<file path="config.mk">
export PLATFORM = asap7
export DESIGN_NAME = fp_div_issue_flat
export DESIGN_NICKNAME = d
export VERILOG_FILES = /design/src/rtl/fp_div_pkg.sv /design/src/rtl/fp_div_issue_if.sv /design/src/rtl/fp_classify.sv /design/src/rtl/fp_div_issue.sv /design/src/flat_wrapper.sv
export SDC_FILE = /design/constraint.sdc
export NUM_CORES = 1
export LEC_CHECK = 0
export BUFFER_PORTS_ARGS = -buffer_cell BUFx2_ASAP7_75t_R
export CELL_PAD_IN_SITES_DETAIL_PLACEMENT = 0
export CELL_PAD_IN_SITES_GLOBAL_PLACEMENT = 1
export CORE_MARGIN = 1
export CORE_UTILIZATION = 42
export CORNER = TC
export CTS_CLUSTER_DIAMETER = 50
export DETAILED_ROUTE_END_ITERATION = 6
export HOLD_SLACK_MARGIN = 3.0
export MAX_ROUTING_LAYER = M5
export PLACE_DENSITY_LB_ADDON = 0.1
export SETUP_SLACK_MARGIN = 30.0
export SYNTH_ARGS = -nofsm -noshare
export SYNTH_HDL_FRONTEND = slang
export SYNTH_SLANG_ARGS = --single-unit
</file>
<file path="constraint.sdc">
# times in ps, capacitances in fF
create_clock -name clk -period 574 [get_ports clk]
set_input_delay 86.1 -clock clk [delete_from_list [all_inputs] [get_ports clk]]
set_output_delay 86.1 -clock clk [all_outputs]
set_load 5 [all_outputs]
</file>
<file path="src/rtl/fp_div_pkg.sv">
// Shared binary32 field layout, special constants and state/class encodings
// for the divider issue stage.
package fp_div_pkg;

    localparam int SIGN_BIT = 31;
    localparam int EXP_MSB  = 30;
    localparam int EXP_LSB  = 23;
    localparam int FRAC_MSB = 22;
    localparam int FRAC_LSB = 0;

    localparam logic [31:0] QNAN = 32'h7FC0_0000;
    localparam logic [31:0] INF  = 32'h7F80_0000;
    localparam int          BIAS = 127;

    typedef enum logic [1:0] {
        IDLE,
        WAIT,
        DONE
    } state_t;

    typedef enum logic [1:0] {
        CLS_ZERO,
        CLS_NORMAL,
        CLS_INF,
        CLS_NAN
    } op_class_t;

endpackage

</file>
<file path="src/rtl/fp_div_issue_if.sv">
// Operand/result handshake plus the divider-facing operand and result buses.
interface fp_div_issue_if #(
    parameter int XLEN = 32
);
    logic            in_valid;
    logic            in_ready;
    logic [XLEN-1:0] in_a;
    logic [XLEN-1:0] in_b;
    logic            out_valid;
    logic            out_ready;
    logic [XLEN-1:0] out_result;
    logic            out_overflow;
    logic            out_underflow;
    logic            out_exception;
    logic [XLEN-1:0] div_a;
    logic [XLEN-1:0] div_b;
    logic [XLEN-1:0] div_result;

    modport slave (
        input  in_valid, in_a, in_b, out_ready, div_result,
        output in_ready, out_valid, out_result, out_overflow, out_underflow,
               out_exception, div_a, div_b
    );

    modport master (
        output in_valid, in_a, in_b, out_ready,
        input  in_ready, out_valid, out_result, out_overflow, out_underflow,
               out_exception, div_a, div_b, div_result
    );
endinterface

</file>
<file path="src/rtl/fp_classify.sv">
// Splits a binary32 operand into fields and classifies it; denormals
// are reported as zero.
module fp_classify
    import fp_div_pkg::*;
#(
    parameter int XLEN = 32
) (
    input  logic [XLEN-1:0] op,
    output op_class_t       cls,
    output logic            sign,
    output logic [7:0]      expo,
    output logic [22:0]     frac
);

    always_comb begin
        sign = op[SIGN_BIT];
        expo = op[EXP_MSB:EXP_LSB];
        frac = op[FRAC_MSB:FRAC_LSB];
        if (expo == 8'hFF) begin
            cls = (frac != 23'd0) ? CLS_NAN : CLS_INF;
        end else if (expo == 8'h00) begin
            cls = CLS_ZERO;
        end else begin
            cls = CLS_NORMAL;
        end
    end

endmodule

</file>
<file path="src/rtl/fp_div_issue.sv">
// Issue and special-case stage in front of FloatingDivision: resolves
// IEEE special cases locally and sequences normal pairs through the divider.
module fp_div_issue
    import fp_div_pkg::*;
#(
    parameter int XLEN        = 32,
    parameter int DIV_LATENCY = 4
) (
    input logic           clk,
    input logic           rst_n,
    fp_div_issue_if.slave bus
);

    localparam int CW = $clog2(DIV_LATENCY + 1);

    op_class_t   cls_a;
    op_class_t   cls_b;
    logic        sa;
    logic        sb;
    logic [7:0]  ea;
    logic [7:0]  eb;
    logic [22:0] fa;
    logic [22:0] fb;

    fp_classify #(.XLEN(XLEN)) u_class_a (
        .op   (bus.in_a),
        .cls  (cls_a),
        .sign (sa),
        .expo (ea),
        .frac (fa)
    );

    fp_classify #(.XLEN(XLEN)) u_class_b (
        .op   (bus.in_b),
        .cls  (cls_b),
        .sign (sb),
        .expo (eb),
        .frac (fb)
    );

    state_t          state;
    logic [CW-1:0]   cnt;
    logic [XLEN-1:0] res_q;
    logic            ov_q;
    logic            un_q;
    logic            exc_q;
    logic [XLEN-1:0] div_a_q;
    logic [XLEN-1:0] div_b_q;

    logic            bypass;
    logic [XLEN-1:0] byp_result;
    logic            byp_ov;
    logic            byp_un;
    logic            byp_exc;
    logic            sign;
    logic signed [9:0] e_raw;

    // Special-case resolver; the first matching rule wins.
    always_comb begin
        sign       = sa ^ sb;
        e_raw      = $signed({2'b00, ea}) - $signed({2'b00, eb}) + $signed(10'(BIAS));
        bypass     = 1'b1;
        byp_result = '0;
        byp_ov     = 1'b0;
        byp_un     = 1'b0;
        byp_exc    = 1'b0;
        if (cls_a == CLS_NAN || cls_b == CLS_NAN ||
            (cls_a == CLS_ZERO && cls_b == CLS_ZERO) ||
            (cls_a == CLS_INF && cls_b == CLS_INF)) begin
            byp_result = QNAN;
            byp_exc    = 1'b1;
        end else if (cls_a == CLS_NORMAL && cls_b == CLS_ZERO) begin
            byp_result = INF | {sign, 31'd0};
            byp_exc    = 1'b1;
        end else if (cls_a == CLS_INF) begin
            byp_result = INF | {sign, 31'd0};
        end else if (cls_a == CLS_ZERO || cls_b == CLS_INF) begin
            byp_result = {sign, 31'd0};
        end else if (e_raw > 10'sd255 || (e_raw == 10'sd255 && fa >= fb)) begin
            byp_result = INF | {sign, 31'd0};
            byp_ov     = 1'b1;
        end else if (e_raw < 10'sd1 || (e_raw == 10'sd1 && fa < fb)) begin
            byp_result = {sign, 31'd0};
            byp_un     = 1'b1;
        end else begin
            bypass = 1'b0;
        end
    end

    always_ff @(posedge clk or negedge rst_n) begin
        if (!rst_n) begin
            state   <= IDLE;
            cnt     <= '0;
            res_q   <= '0;
            ov_q    <= 1'b0;
            un_q    <= 1'b0;
            exc_q   <= 1'b0;
            div_a_q <= '0;
            div_b_q <= '0;
        end else begin
            case (state)
                IDLE: begin
                    if (bus.in_valid) begin
                        if (bypass) begin
                            res_q <= byp_result;
                            ov_q  <= byp_ov;
                            un_q  <= byp_un;
                            exc_q <= byp_exc;
                            state <= DONE;
                        end else begin
                            div_a_q <= bus.in_a;
                            div_b_q <= bus.in_b;
                            cnt     <= CW'(DIV_LATENCY);
                            state   <= WAIT;
                        end
                    end
                end
                WAIT: begin
                    if (cnt == CW'(1)) begin
                        res_q <= bus.div_result;
                        ov_q  <= 1'b0;
                        un_q  <= 1'b0;
                        exc_q <= 1'b0;
                        cnt   <= '0;
                        state <= DONE;
                    end else begin
                        cnt <= cnt - CW'(1);
                    end
                end
                DONE: begin
                    if (bus.out_ready) begin
                        state <= IDLE;
                    end
                end
                default: state <= IDLE;
            endcase
        end
    end

    assign bus.in_ready      = (state == IDLE);
    assign bus.out_valid     = (state == DONE);
    assign bus.out_result    = res_q;
    assign bus.out_overflow  = ov_q;
    assign bus.out_underflow = un_q;
    assign bus.out_exception = exc_q;
    assign bus.div_a         = div_a_q;
    assign bus.div_b         = div_b_q;

endmodule

</file>
<file path="src/flat_wrapper.sv">
// flat-port wrapper written by rule: the top's interface ports become plain ports
module fp_div_issue_flat import fp_div_pkg::*;
#(
    parameter int XLEN        = 32,
    parameter int DIV_LATENCY = 4
)
  (clk, rst_n, bus_in_valid, bus_in_a, bus_in_b, bus_out_ready, bus_div_result, bus_in_ready, bus_out_valid, bus_out_result, bus_out_overflow, bus_out_underflow, bus_out_exception, bus_div_a, bus_div_b);
  fp_div_issue_if #(.XLEN(XLEN)) bus_i ();
  input logic clk;
  input logic rst_n;
  input wire logic [$bits(bus_i.in_valid)-1:0] bus_in_valid;
  input wire logic [$bits(bus_i.in_a)-1:0] bus_in_a;
  input wire logic [$bits(bus_i.in_b)-1:0] bus_in_b;
  input wire logic [$bits(bus_i.out_ready)-1:0] bus_out_ready;
  input wire logic [$bits(bus_i.div_result)-1:0] bus_div_result;
  output wire logic [$bits(bus_i.in_ready)-1:0] bus_in_ready;
  output wire logic [$bits(bus_i.out_valid)-1:0] bus_out_valid;
  output wire logic [$bits(bus_i.out_result)-1:0] bus_out_result;
  output wire logic [$bits(bus_i.out_overflow)-1:0] bus_out_overflow;
  output wire logic [$bits(bus_i.out_underflow)-1:0] bus_out_underflow;
  output wire logic [$bits(bus_i.out_exception)-1:0] bus_out_exception;
  output wire logic [$bits(bus_i.div_a)-1:0] bus_div_a;
  output wire logic [$bits(bus_i.div_b)-1:0] bus_div_b;
  assign bus_i.in_valid = bus_in_valid;
  assign bus_i.in_a = bus_in_a;
  assign bus_i.in_b = bus_in_b;
  assign bus_i.out_ready = bus_out_ready;
  assign bus_i.div_result = bus_div_result;
  assign bus_in_ready = bus_i.in_ready;
  assign bus_out_valid = bus_i.out_valid;
  assign bus_out_result = bus_i.out_result;
  assign bus_out_overflow = bus_i.out_overflow;
  assign bus_out_underflow = bus_i.out_underflow;
  assign bus_out_exception = bus_i.out_exception;
  assign bus_div_a = bus_i.div_a;
  assign bus_div_b = bus_i.div_b;
  fp_div_issue #(.XLEN(XLEN), .DIV_LATENCY(DIV_LATENCY)) u_core (.clk(clk), .rst_n(rst_n), .bus(bus_i));
endmodule
</file>
# ---- Word level (Yosys, flattened, before mapping)
# Cells that the tools add are included.
dict set report word_totals {
  register_bits 104
  in_bits 100
}
dict set report op_classes {
  addsub 3
  magnitude_cmp 4
  n_eq_ne 17
  n_mux 53
  n_bitwise 2
  reduce_logical 23
}
# op n
set ops {}
lappend ops {{two-way mux 32 bit} 9}
lappend ops {{case mux 32 bit (2 select lines)} 1}
lappend ops {{nonzero test 23 bit} 2}
lappend ops {{two-way mux 1 bit} 29}
lappend ops {{>= comparator 23 bit} 1}
lappend ops {{< comparator 23 bit} 1}
lappend ops {{equality test 8 bit, second input constant} 2}
lappend ops {{zero test 8 bit} 2}
lappend ops {{two-way mux 2 bit} 6}
lappend ops {{adder 10 x 8 -> 10 bit, second input constant} 1}
lappend ops {{equality test 10 x 2 -> 1 bit, second input constant} 1}
lappend ops {{equality test 10 x 9 -> 1 bit, second input constant} 1}
lappend ops {{equality test 2 bit, second input constant} 5}
lappend ops {{> comparator 10 x 9 -> 1 bit, second input constant} 1}
lappend ops {{< comparator 10 x 2 -> 1 bit, second input constant} 1}
lappend ops {{two-way mux 3 bit} 3}
lappend ops {{AND reduction 3 bit} 3}
lappend ops {{subtractor 8 x 8 -> 9 bit} 1}
lappend ops {{zero test 2 bit} 3}
lappend ops {{logical OR 1 bit} 6}
lappend ops {{inequality test 2 bit, second input constant} 3}
lappend ops {{case mux 1 bit (2 select lines)} 3}
lappend ops {{case mux 2 bit (3 select lines)} 1}
lappend ops {{case mux 3 bit (2 select lines)} 1}
lappend ops {{9 further kinds} 15}

# ---- Longest topological paths before layout
# Gate-level depths: netlist of the first run.
dict set report depth {
  depth_word 14
  ltp_mapped 16
}

# ---- By module
# From an unflattened synthesis of the first run, not the netlist that was laid out.
dict set report unflattened {
  hier_cells 768
  hier_area_um2 97.890
}
# module instances cells_per_inst area_each_um2 seq_area_each_um2
set modules_own_cells {}
lappend modules_own_cells {fp_div_issue 1 676 90.454 39.424}
lappend modules_own_cells {fp_classify 2 46 3.718 0.000}

# ---- Worst setup path before layout of the first run
# OpenSTA, ideal clock, no wires.
dict set report synth_path {
  kind {in2reg}
  start {in bus_in_a[23]}
  end {reg u_core.div_b_q[25], in the netlist u_core.bus.div_b[25]}
  setup_ps 18.9
  arrival_ps 500.1
  t_required_ps 555.1
  setup_slack_ps 55.0
  cell_stages 15
  cell_sequence {INVx1 > NAND2x1 > FAx1 > XNOR2x2 > XNOR2x2 > OR3x1 > OR5x1 > AOI21x1 > AOI211x1 > AOI221x1 > AND3x2 > BUFx12f > BUFx12f > AND2x2 > AO21x2}
}
dict set report synth_via {
  elab_chain_cells 13
  elab_cells_between_ends 33
  classes_between {add/sub: 2; order compare: 2; eq/ne: 6; mux: 8; bitwise: 1; reduce/logical: 14}
}
# item line
set synth_lines {}
lappend synth_lines {{start: declaration} flat_wrapper.sv:12} ;# input wire logic [$bits(bus_i.in_a)-1:0] bus_in_a;
lappend synth_lines {{parallel branches: the longest is 10 deep, another holds adder 10 x 8 -> 10 bit} -}
lappend synth_lines {{two-way mux 1 bit (*)} fp_div_issue.sv:67} ;# if (cls_a == CLS_NAN || cls_b == CLS_NAN ||
lappend synth_lines {{NOT 1 bit (no line) (*)} -}
lappend synth_lines {{AND reduction 3 bit (no line) (*)} -}
lappend synth_lines {{end signal: assignment} fp_div_issue.sv:112} ;# div_b_q <= bus.in_b;
lappend synth_lines {{end: declaration} fp_div_issue.sv:48} ;# logic [XLEN-1:0] div_b_q;
# Mark *: on every way between the ends.
# A chain may end at the register's enable or synchronous reset.

# ---- Worst setup path after layout of the first run
dict set report layout_path {
  start {in bus_in_a[23]}
  end {reg u_core.div_a_q[29], in the netlist u_core.bus.div_a[29]}
}
dict set report layout_via {
  elab_chain_cells 13
  elab_cells_between_ends 33
  classes_between {add/sub: 2; order compare: 2; eq/ne: 6; mux: 8; bitwise: 1; reduce/logical: 14}
}
# item line
set layout_lines {}
lappend layout_lines {{parallel branches: the longest is 10 deep, another holds adder 10 x 8 -> 10 bit} -}
lappend layout_lines {{two-way mux 1 bit (*)} fp_div_issue.sv:67}
lappend layout_lines {{NOT 1 bit (no line) (*)} -}
lappend layout_lines {{AND reduction 3 bit (no line) (*)} -}
lappend layout_lines {{end signal: assignment} fp_div_issue.sv:111} ;# div_a_q <= bus.in_a;
lappend layout_lines {{end: declaration} fp_div_issue.sv:47} ;# logic [XLEN-1:0] div_a_q;
# Marks and branches as above.

==> summary.md, run 1 <==
| Metric | Value |
|---|---|
| Antenna-violating nets left | 0 |
| Time the final worst path needs with I/O delays and setup | 490 ps |
| Register bit count reported by yosys | 104 |
| Average footprint of a synthesized cell | 0.135 um2 |
| Sum of negative setup slack | 0 ps |
| Hold buffers post-CTS | 0 |
| Leakage component of the power | a little under 80 nW |
| Placeable Area | about 220 um2 |
| DPL Wire Length | 1680 um |
| Largest stage delay on the critical path | 44 ps |
| Final cycle utilization of the critical path | 85.3% |
| Area occupied by multi-input gates | 42.7 um2 |
| Max-slew headroom at the worst pin | 20.2% |
| Top cell types by occurrence after synthesis | INVx1_ASAP7_75t_R (144), DFFASRHQNx1_ASAP7_75t_R (104), AND2x2_ASAP7_75t_R (80) |
| Dominant cells by area after synthesis | DFFASRHQNx1_ASAP7_75t_R (43%), AND2x2_ASAP7_75t_R (7.6%), INVx1_ASAP7_75t_R (6.8%) |
| Post-CTS Setup Inserts | 0 |
| Worst hold-check path type | in -> async |
| Design Power | 1.27 mW |
| Post-Synthesis Cells | 687 |
| Most frequently used cell type in the post-synthesis netlist | INVx1_ASAP7_75t_R |
| Clock net sink count | 104 |
| Number of nets in the layout | 1084 |
| Post-detailed-placement cell area | 112 um2 |
| Total of buffers placed on input and output ports | 200 |
| Slew at the pin closest to its max-slew limit | around 260 ps |
| RSZ-0062 raised after global routing | false |
| Overall die height | 16.8 um |
| Number of max-slew violations in the final report | 0 |
| Fin Clk Skew | 5.74 ps |
| Final-layout worst hold slack | approximately 37 ps |
| Count of warnings emitted by yosys | 1 |
| Number of buffer and inverter stages on the critical path | 4 |
| Total iterations of the first detailed-routing run | 3 |
| Count of instances resized after the clock tree is built | 0 |
| Required arrival time at the worst endpoint | between 600 and 700 ps |
| Vias in the first global route | 6766 |
| Global-route wire length before repair | 3410 um |
| CTS root buf | BUFx4_ASAP7_75t_R |
| Most used flip-flop cell after synthesis | DFFASRHQNx1_ASAP7_75t_R |
| Buffer levels on the longest clock path | 2 |
| Clock slew at the register clock pins of the worst setup and hold paths | 37 ps |
| Via count of the routed design | 7116 |
| Overall routing resource usage | 12.2% |
| Number of distinct library cells after synthesis | 43 |
| Layout filler cell count | 1281 |
| Area of the mapped netlist | about 92 um2 |
| Final Setup Violations | 0 |
| Insertion delay to the later sink of the worst-skew pair | around 70 ps |
| Number of buffers inserted during clock tree synthesis | 9 |
| I/O pin count | about 200 |
| Area added between synthesis and finish | 23.8% |
| Post-synthesis async set-or-reset flop share | 100% |
| Clock tree from TritonCTS | built |
| Final instance area | 115 um2 |
| Drt via density | 6.49 |
| Die outline area | 284 um2 |
| CP startpoint kind | primary input |
| Total number of H-tree levels | 3 |
| FP Rows | 54 |
| Critical-path cell list | BUFx2 -> INVx1 -> NAND2x1 -> FAx1 -> BUFx3 -> MAJx2 -> AO21x1 -> AO22x1 -> OA21x2 -> AND2x2 -> AND5x1 -> AOI221x1 -> AND2x2 -> NAND2x2 -> BUFx3 -> AO21x2 |
| Fraction of layout cells with a size suffix above 1 | 45.9% |
| Utilization of the core after routing | around 53% |
| DR iter-0 viols | 128 |
| Post-synthesis sequential area ratio | 42.6% |
| Average wire length per cell after detail routing | 1.98 um |
| Status | complete, no violations |
| CP max stage cell | AND5x1_ASAP7_75t_R |
| Kind of end point of the critical path | flop |
| Register area | 39.4 um2 |
| Area fraction of the dominant cell type after synthesis | ~43% |
| Top achievable clock speed | 2040 MHz |
| Total grt overflow | 0 |
| Post-detailed-route DRC marker count | 0 |
| Number of max-capacitance violations reported | 0 |
| Setup Crit Path Kind | in -> reg |
| Pin count of the biggest net entering global routing | 72 |
| Arrival time worst endpoint | 541 ps |
| Starting utilization of the core area | 42.9% |
| Power per standard cell area | ~11000 nW/um2 |
| Max Fanout on Critical Path | 18 |
| Global placement routability congestion | 0.595 |
| Ant. Diodes | 0 |
| Number of failing hold endpoints at the final stage | 0 |
| Peak supply drop | about 3.2 mV |
| Kind of cell with the highest combined delay on the critical path | compound AO/OA/AOI/OAI gates |
| Cell type with the largest total area after synthesis | DFFASRHQNx1_ASAP7_75t_R |
| Detailed-route wire length | 2180 um |
| Horizontal die dimension | 16.8 um |
## power by group
part	internal, mW	switching (mW)	total [mW]
Combinational	0.321	0.433	0.754
Clock	0.0385	0.0862	0.125
Sequential	0.359	0.0320	0.391
Total	0.719	0.551	1.27
## cells in the final DEF (no fill, tap or decap), types with 6 or more instances in the layout
master and n:
OR2x2_ASAP7_75t_R 8, OR4x1_ASAP7_75t_R 9, NAND2x1_ASAP7_75t_R 16, NOR2x1_ASAP7_75t_R 9, OR3x1_ASAP7_75t_R 17, AO21x1_ASAP7_75t_R 62, AND2x2_ASAP7_75t_R 80, XNOR2x2_ASAP7_75t_R 21
OR5x1_ASAP7_75t_R 6, AND3x1_ASAP7_75t_R 18, BUFx3_ASAP7_75t_R 7, TIEHIx1_ASAP7_75t_R 104, AO22x1_ASAP7_75t_R 6, BUFx4_ASAP7_75t_R 9, INVx1_ASAP7_75t_R 144, BUFx2_ASAP7_75t_R 199
DFFASRHQNx1_ASAP7_75t_R 104, OA21x2_ASAP7_75t_R 40, OA211x2_ASAP7_75t_R 8, AO21x2_ASAP7_75t_R 49
## worst register-to-register path: cells and delay by family, from the launching register on
family | cells | stage delay (ps)
flops | 1 | 64
simple gates | 1 | 79
buf+inv | 2 | 92
compound gates | 4 | 121
## cell type report
cell class / count / area share, %
clock inverter: 7 / 1.27
inverter: 145 / 5.55
sequential: 104 / 34.4
tie: 104 / 3.97
timing repair buffer: 211 / 13.9
clock buffer: 9 / 0.802
multi-input combinational: 408 / 37.3
tap: 108 / 2.75
## path summary, 6_finish.rpt
path	cells past startpoint	start	slack, ps	to
min reg2reg	1	u_core.cnt[2]	58	u_core.cnt[2]
max	16	bus_in_a[23]	84	u_core.bus.div_a[29]
max reg2reg	7	u_core.state[0]	203	u_core.bus.out_result[21]
max in group asynchronous	2	rst_n	412	u_core.bus.div_a[20]
min in group clk	3	bus_div_result[5]	44	u_core.bus.out_result[5]
min	1	rst_n	37	u_core.bus.out_result[3]
## sequential cells by signal, indices dropped and copies added (netlist names)
register                  cells
u_core.state                  2
u_core.bus.out_overflow       1
u_core.bus.div_b             32
u_core.bus.out_underflow      1
u_core.cnt                    3
u_core.bus.out_exception      1
u_core.bus.out_result        32
u_core.bus.div_a             32
## through the flow
stage	instances	setup slack, ps
floorplan	790	55.0
global placement	1080	15.8
detailed placement	1080	14.5
CTS	1096	88.3
global route	1096	67.0
finish	1096	84.2
## per-layer routing
layer,routed length (um),vias to the layer above,track usage (%),part of all wire [%]
M7,0,-,-,0
M6,0,0,-,0
M5,124,0,3.72,5.7
M4,197,124,2.77,9.1
M3,958,416,17.4,44
M2,894,3844,22.2,41
M1,-,2732,-,-
## cell families (layout without fill, tap and decap cells)
family	after synthesis	in the layout	share of synthesized area, %
AND/OR/NAND/NOR	177	177	17.5
flip-flops	104	104	42.6
other	1	104	0.0473
XOR/XNOR	25	25	4.33
buffers and inverters	174	372	11.2
adder cells (fa/ha/maj)	6	6	0.930
AO/OA/AOI/OAI	200	200	23.4
(Power assumes the default switching activity.)
==> run 2: changes to the inputs <==
--- a/config.mk
+++ b/config.mk
@@ -9,7 +9,7 @@
 export CELL_PAD_IN_SITES_DETAIL_PLACEMENT = 0
 export CELL_PAD_IN_SITES_GLOBAL_PLACEMENT = 1
 export CORE_MARGIN = 1
-export CORE_UTILIZATION = 42
+export CORE_UTILIZATION = 36
 export CORNER = TC
 export CTS_CLUSTER_DIAMETER = 50
 export DETAILED_ROUTE_END_ITERATION = 6
==> run 2 against run 1 <==
  * Clock skew down 1.5 ps
  * Setup slack worse by 8.2 ps
  * Utilization down 8.1 points
  * Critical path depth down 1
  * Via count down 0.67%
  * Power down 0.45%
  * Design area about the same
  * First-iteration DRC count down 20%
  * Critical path type unchanged
==> summary.md, run 2 (same netlist as run 1, synthesis figures left out) <==
| Metric | Value |
|---|---|
| Number of max-slew violations in the final report | 0 (unchanged) |
| Clock tree from TritonCTS | built |
| M4 wirelength from detailed routing | 175 um (-11%) |
| Top library cells by usage in the layout, fill and taps aside | BUFx2_ASAP7_75t_R (199), INVx1_ASAP7_75t_R (144), DFFASRHQNx1_ASAP7_75t_R (104), TIEHIx1_ASAP7_75t_R (104), AND2x2_ASAP7_75t_R (80) |
| Total number of H-tree levels | 3 (unchanged) |
| Clock slew at the register clock pins of the worst setup and hold paths | 35 ps (about the same) |
| Vias in the first global route | 6680 (-1.3%) |
| Area occupied by multi-input gates | 42.7 um2 (unchanged) |
| Most frequent standard cell in the layout excluding fill and tap cells | BUFx2_ASAP7_75t_R |
| Routing usage on M2 | 20.8% (-1.4 points) |
| Overall routing resource usage | 11.0% (-1.1 points) |
| CP startpoint kind | primary input |
| RSZ-0062 raised after global routing | false |
| GR peak layer | M2 |
| Status | complete, no violations |
| Total iterations of the first detailed-routing run | 4 (+1) |
| Power per standard cell area | 11000 nW/um2 (-0.48%) |
| Max-slew headroom at the worst pin | 23.7% (+3.5 points) |
| Design Power | 1.26 mW (-0.45%) |
| FP Rows | 59 (+9.3%) |
| I/O pin count | 201 (unchanged) |
| GR M3 Demand/Resource | 15.6% (-1.8 points) |
| Average wire length per cell after detail routing | 2.08 um (+5.0%) |
| Starting utilization of the core area | 36.3% (-6.6 points) |
| Utilization of the core after routing | 45.0% (-8.1 points) |
| Buffer levels on the longest clock path | 2 (unchanged) |
| Fin Clk Skew | 4.21 ps (-1.53 ps) |
| Horizontal die dimension | 18.0 um (+7.1%) |
| Detail Route M3 WL | 995 um (+3.9%) |
| Number of failing hold endpoints at the final stage | 0 (unchanged) |
| Global placement routability congestion | 0.623 (+4.7%) |
| Worst hold-check path type | in -> reg |
| Clock net sink count | 104 (unchanged) |
| M2 Wirelength | 1020 um (+14%) |
| Ant. Diodes | 0 (unchanged) |
| Number of nets in the layout | 1085 (+0.092%) |
| Area added between synthesis and finish | 23.9% (about the same) |
| Overall die height | 18.0 um (+7.1%) |
| Die outline area | 325 um2 (+15%) |
| Global-route wire length before repair | 3520 um (+3.3%) |
| M4 Resource Use GR | 2.46% (-0.31 points) |
| Final cycle utilization of the critical path | 86.8% (+1.4 points) |
| Post-detailed-route DRC marker count | 0 (unchanged) |
| Drt via density | 6.39 (-1.6%) |
| Insertion delay to the later sink of the worst-skew pair | 67 ps (about the same) |
| Count of instances resized after the clock tree is built | 0 (unchanged) |
| Fraction of layout cells with a size suffix above 1 | 45.9% (unchanged) |
| Leakage component of the power | 78.2 nW (-0.62%) |
| Placeable Area | 255 um2 (+18%) |
| CTS root buf | BUFx4_ASAP7_75t_R |
| Final instance area | 115 um2 (about the same) |
| Final Setup Violations | 0 (unchanged) |
| Time the final worst path needs with I/O delays and setup | 498 ps (+8.17 ps) |
| Number of buffers inserted during clock tree synthesis | 9 (unchanged) |
| Post-CTS Setup Inserts | 0 (unchanged) |
| Top achievable clock speed | 2010 MHz (-1.6%) |
| Setup Crit Path Kind | in -> reg |
| Peak supply drop | 4.26 mV (+31%) |
| Max Fanout on Critical Path | 26 (+8) |
| Post-detailed-placement cell area | 112 um2 (+0.23%) |
| Layout filler cell count | 1458 (+14%) |
| Arrival time worst endpoint | 548 ps (+7 ps) |
| Pin count of the biggest net entering global routing | 72 (unchanged) |
| Number of max-capacitance violations reported | 0 (unchanged) |
| Total of buffers placed on input and output ports | 200 (unchanged) |
| Sum of negative setup slack | 0 ps (unchanged) |
| Slew at the pin closest to its max-slew limit | 244 ps (-11.1 ps) |
| Via count of the routed design | 7068 (-0.67%) |
| Hold buffers post-CTS | 0 (unchanged) |
| Total grt overflow | 0 (unchanged) |
| Antenna-violating nets left | 0 (unchanged) |
| Required arrival time at the worst endpoint | 624 ps (about the same) |
| DR iter-0 viols | 103 (-20%) |
| Detailed-route wire length | 2310 um (+6.0%) |
| DPL Wire Length | 1770 um (+5.3%) |
| Kind of end point of the critical path | flop |
| Register area | 39.4 um2 (unchanged) |
[run 2: cell types whose count changed in the layout (fill, tap and decap cells not counted), sizes merged]
cell	before	now
INV	149	148
BUF	220	221
[run 2: worst paths after layout]
kind / startpoint / end / slack [ps] / cells past startpoint
worst min register to register: u_core.cnt[2] / u_core.cnt[2] / 59 / 1
max in group asynchronous: rst_n / u_core.bus.div_a[9] / 393 / 2
worst max-delay path: bus_in_a[23] / u_core.bus.div_a[9] / 76 / 15
worst max register to register: u_core.state[0] / u_core.bus.out_result[0] / 201 / 7
min in group asynchronous: rst_n / u_core.bus.out_result[8] / 46 / 1
worst min-delay path: bus_div_result[20] / u_core.bus.out_result[20] / 44 / 3
[run 2: routing by layer]
layer	vias to the layer above	share of wire [%]
M1	2733	-
M2	3857	44
M3	359	43
M4	119	7.6
M5	0	4.9
M6	0	0
M7	-	0
[run 2: critical path: stages]
cell and delay, ps:
BUFx2_ASAP7_75t_R 20, INVx1_ASAP7_75t_R 20, NAND2x1_ASAP7_75t_R 15, FAx1_ASAP7_75t_R 30
XNOR2x2_ASAP7_75t_R 34, XNOR2x2_ASAP7_75t_R 39, OR3x1_ASAP7_75t_R 30, OR5x1_ASAP7_75t_R 49
AOI21x1_ASAP7_75t_R 18, AOI211x1_ASAP7_75t_R 28, AOI221x1_ASAP7_75t_R 37, AND3x2_ASAP7_75t_R 40
BUFx3_ASAP7_75t_R 39, AND2x2_ASAP7_75t_R 33, AO21x1_ASAP7_75t_R 15
[run 2: final cells by class]
class / instances / area share (%)
Inverter: 145 / 5.55
Multi-Input combinational cell: 408 / 37.3
Tap cell: 118 / 3.00
Tie cell: 104 / 3.97
Timing Repair Buffer: 212 / 13.9
Clock buffer: 9 / 0.802
Clock inverter: 6 / 1.08
Sequential cell: 104 / 34.4
[run 2: report_power, final]
group | leakage [nW] | internal (mW) | switching (mW)
clock | 1.83 | 0.0354 | 0.0799
combinational | 58.6 | 0.320 | 0.439
sequential | 17.8 | 0.359 | 0.0311
[run 2: metrics by stage]
step,hold slack (ps),setup slack (ps),instances
2_1_floorplan,58.6,55.0,790
3_3_place_gp,60.4,15.2,1091
3_5_place_dp,61.1,11.5,1091
4_1_cts,42.6,83.3,1106
5_1_grt,37.1,65.3,1106
6_report,44.2,76.0,1106
==> run 3: changes to the inputs <==
==> constraint.sdc (replaced) <==
# times in ps, capacitances in fF
create_clock -name clk -period 512 [get_ports clk]
set_input_delay 76.8 -clock clk [delete_from_list [all_inputs] [get_ports clk]]
set_output_delay 76.8 -clock clk [all_outputs]
set_load 5 [all_outputs]
==> run 3 against run 2 <==
  * Final cell count is 1.7% higher
  * Setup slack worse by 29 ps
  * Sequential share of layout area is 1.1 points lower
  * Die area stayed put
  * Critical path depth is 1 higher
  * Critical path type unchanged
  * Largest power group unchanged
==> summary.md, run 3 (same netlist as run 1, synthesis figures left out) <==
| Metric | Value |
|---|---|
| Status | complete, no violations |
| Time the final worst path needs with I/O delays and setup | 465 ps |
| Hold buffers post-CTS | 0 (unchanged) |
| CP startpoint kind | primary input |
| Starting utilization of the core area | 36.3% (unchanged) |
| Detailed-route wire length | 2320 um (+0.69%) |
| Setup Crit Path Kind | in -> reg |
| Top library cells by usage in the layout, fill and taps aside | BUFx2_ASAP7_75t_R (199), INVx1_ASAP7_75t_R (143), DFFASRHQNx1_ASAP7_75t_R (104), TIEHIx1_ASAP7_75t_R (104), AO21x1_ASAP7_75t_R (62) |
| Fraction of layout cells with a size suffix above 1 | 47.1% (+1.2 points) |
| Peak supply drop | 5.63 mV (+32%) |
| Max-slew headroom at the worst pin | 24.2% (+0.55 points) |
| Required arrival time at the worst endpoint | 564 ps (-60 ps) |
| Count of instances resized after the clock tree is built | 0 (unchanged) |
| Number of max-slew violations in the final report | 0 (unchanged) |
| Design Power | 1.47 mW (+17%) |
| I/O pin count | 201 (unchanged) |
| Placeable Area | 255 um2 (unchanged) |
| Area added between synthesis and finish | 28.0% |
| CTS root buf | BUFx4_ASAP7_75t_R |
| Arrival time worst endpoint | 517 ps (-31 ps) |
| Clock net sink count | 104 (unchanged) |
| Area occupied by multi-input gates | 44.0 um2 (+3.0%) |
| Total iterations of the first detailed-routing run | 4 (unchanged) |
| Fin Clk Skew | 4.74 ps (+0.530 ps) |
| Final cycle utilization of the critical path | 90.8% |
| Total number of H-tree levels | 3 (unchanged) |
| Utilization of the core after routing | 46.5% (+1.5 points) |
| Power per standard cell area | 12400 nW/um2 (+13%) |
| Post-detailed-route DRC marker count | 0 (unchanged) |
| Total grt overflow | 0 (unchanged) |
| Buffer levels on the longest clock path | 2 (unchanged) |
| Register area | 39.4 um2 (unchanged) |
| Number of max-capacitance violations reported | 0 (unchanged) |
| Top achievable clock speed | 2150 MHz |
| Overall die height | 18.0 um (unchanged) |
| Vias in the first global route | 6858 (+2.7%) |
| Clock tree from TritonCTS | built |
| DPL Wire Length | 1810 um (+2.2%) |
| Number of nets in the layout | 1103 (+1.7%) |
| Global placement routability congestion | 0.596 (-4.4%) |
| Die outline area | 325 um2 (unchanged) |
| Antenna-violating nets left | 0 (unchanged) |
| Leakage component of the power | 85.5 nW (+9.3%) |
| Insertion delay to the later sink of the worst-skew pair | 69 ps (+2 ps) |
| Slew at the pin closest to its max-slew limit | 243 ps (-1.75 ps) |
| Kind of end point of the critical path | flop |
| Number of failing hold endpoints at the final stage | 0 (unchanged) |
| Clock slew at the register clock pins of the worst setup and hold paths | 36 ps (about the same) |
| Via count of the routed design | 7224 (+2.2%) |
| Horizontal die dimension | 18.0 um (unchanged) |
| Final Setup Violations | 0 (unchanged) |
| Total of buffers placed on input and output ports | 200 (unchanged) |
| Global-route wire length before repair | 3600 um (+2.2%) |
| RSZ-0062 raised after global routing | false |
| Worst hold-check path type | in -> async |
| Post-CTS Setup Inserts | 0 (unchanged) |
| Drt via density | 6.42 (+0.48%) |
| Max Fanout on Critical Path | 24 (-7.7%) |
| Number of buffers inserted during clock tree synthesis | 9 (unchanged) |
| Most frequent standard cell in the layout excluding fill and tap cells | BUFx2_ASAP7_75t_R |
| Pin count of the biggest net entering global routing | 62 (-14%) |
| DR iter-0 viols | 126 (+22%) |
| FP Rows | 59 (unchanged) |
| Overall routing resource usage | 11.2% (+0.18 points) |
| Ant. Diodes | 0 (unchanged) |
| Layout filler cell count | 1458 (unchanged) |
| Average wire length per cell after detail routing | 2.06 um (-1.0%) |
==> run 3: metrics by stage <==
| step | std cells | setup TNS (ps) | setup slack [ps] | instance area (um2) | hold WS (ps) |
|---|---|---|---|---|---|
| after global routing | 1125 | 0 | 37.1 | 118 | 18.1 |
| final | 1125 | 0 | 47.1 | 118 | 19.0 |
| after CTS | 1125 | 0 | 53.0 | 118 | 30.3 |
| after detailed placement | 1109 | -1701 | -21.5 | 116 | 61.7 |
| after floorplan | 790 | 0 | 19.5 | 98.4 | 55.6 |
| after global placement | 1109 | -1071 | -15.2 | 116 | 60.4 |
==> run 3: path summary, 6_finish.rpt <==
check | startpoint | to | slack, ps | depth (start not counted)
hold reg to reg | u_core.cnt[2] | u_core.cnt[2] | 60 | 1
min in group clk | bus_div_result[20] | u_core.bus.out_result[20] | 32 | 3
hold / removal | rst_n | u_core.bus.out_result[9] | 19 | 1
setup / recovery | bus_in_a[23] | u_core.bus.div_b[18] | 47 | 16
setup reg to reg | u_core.state[0] | u_core.bus.out_result[0] | 138 | 7
max in group asynchronous | rst_n | u_core.bus.div_a[0] | 355 | 2
==> run 3: area by class of cell <==
| type | count | share of cell area, % |
|---|---|---|
| clock buffers | 10 | 0.948 |
| clock inverters | 6 | 1.01 |
| inverters | 145 | 5.49 |
| multi-input cells | 408 | 37.2 |
| flip-flops and latches | 104 | 33.3 |
| well taps | 118 | 2.91 |
| tie cells | 104 | 3.84 |
| repair buffers | 230 | 15.3 |
==> run 3: routing by layer <==
metal  share of wire (%)  track usage (%)  up-vias  wire length (um)
M1                     -                -     2770                 -
M2                    43             21.3     3958               996
M3                    44             16.1      387              1030
M4                   8.5             2.59      109               198
M5                   4.0             2.35        0                94
M6                     0                -        0                 0
M7                     0                -        -                 0
==> run 3: where the power goes <==
part / leakage [nW] / internal, mW / switching (mW)
combinational: 65.2 / 0.386 / 0.500
sequential: 17.8 / 0.403 / 0.0355
clock: 2.48 / 0.0508 / 0.0984
total: 85.5 / 0.840 / 0.633
==> run 3: critical path, stage by stage <==
cell and delay, ps:
BUFx2_ASAP7_75t_R 27, INVx11_ASAP7_75t_R 10, NAND2x2_ASAP7_75t_R 9, FAx1_ASAP7_75t_R 30, BUFx3_ASAP7_75t_R 29, OAI21x1_ASAP7_75t_R 10
AO222x2_ASAP7_75t_R 41, AND2x2_ASAP7_75t_R 23, OR5x1_ASAP7_75t_R 50, AOI21x1_ASAP7_75t_R 17, AOI211x1_ASAP7_75t_R 24, AOI221x1_ASAP7_75t_R 34
AND3x2_ASAP7_75t_R 46, BUFx6f_ASAP7_75t_R 31, AND2x2_ASAP7_75t_R 29, AO21x2_ASAP7_75t_R 16
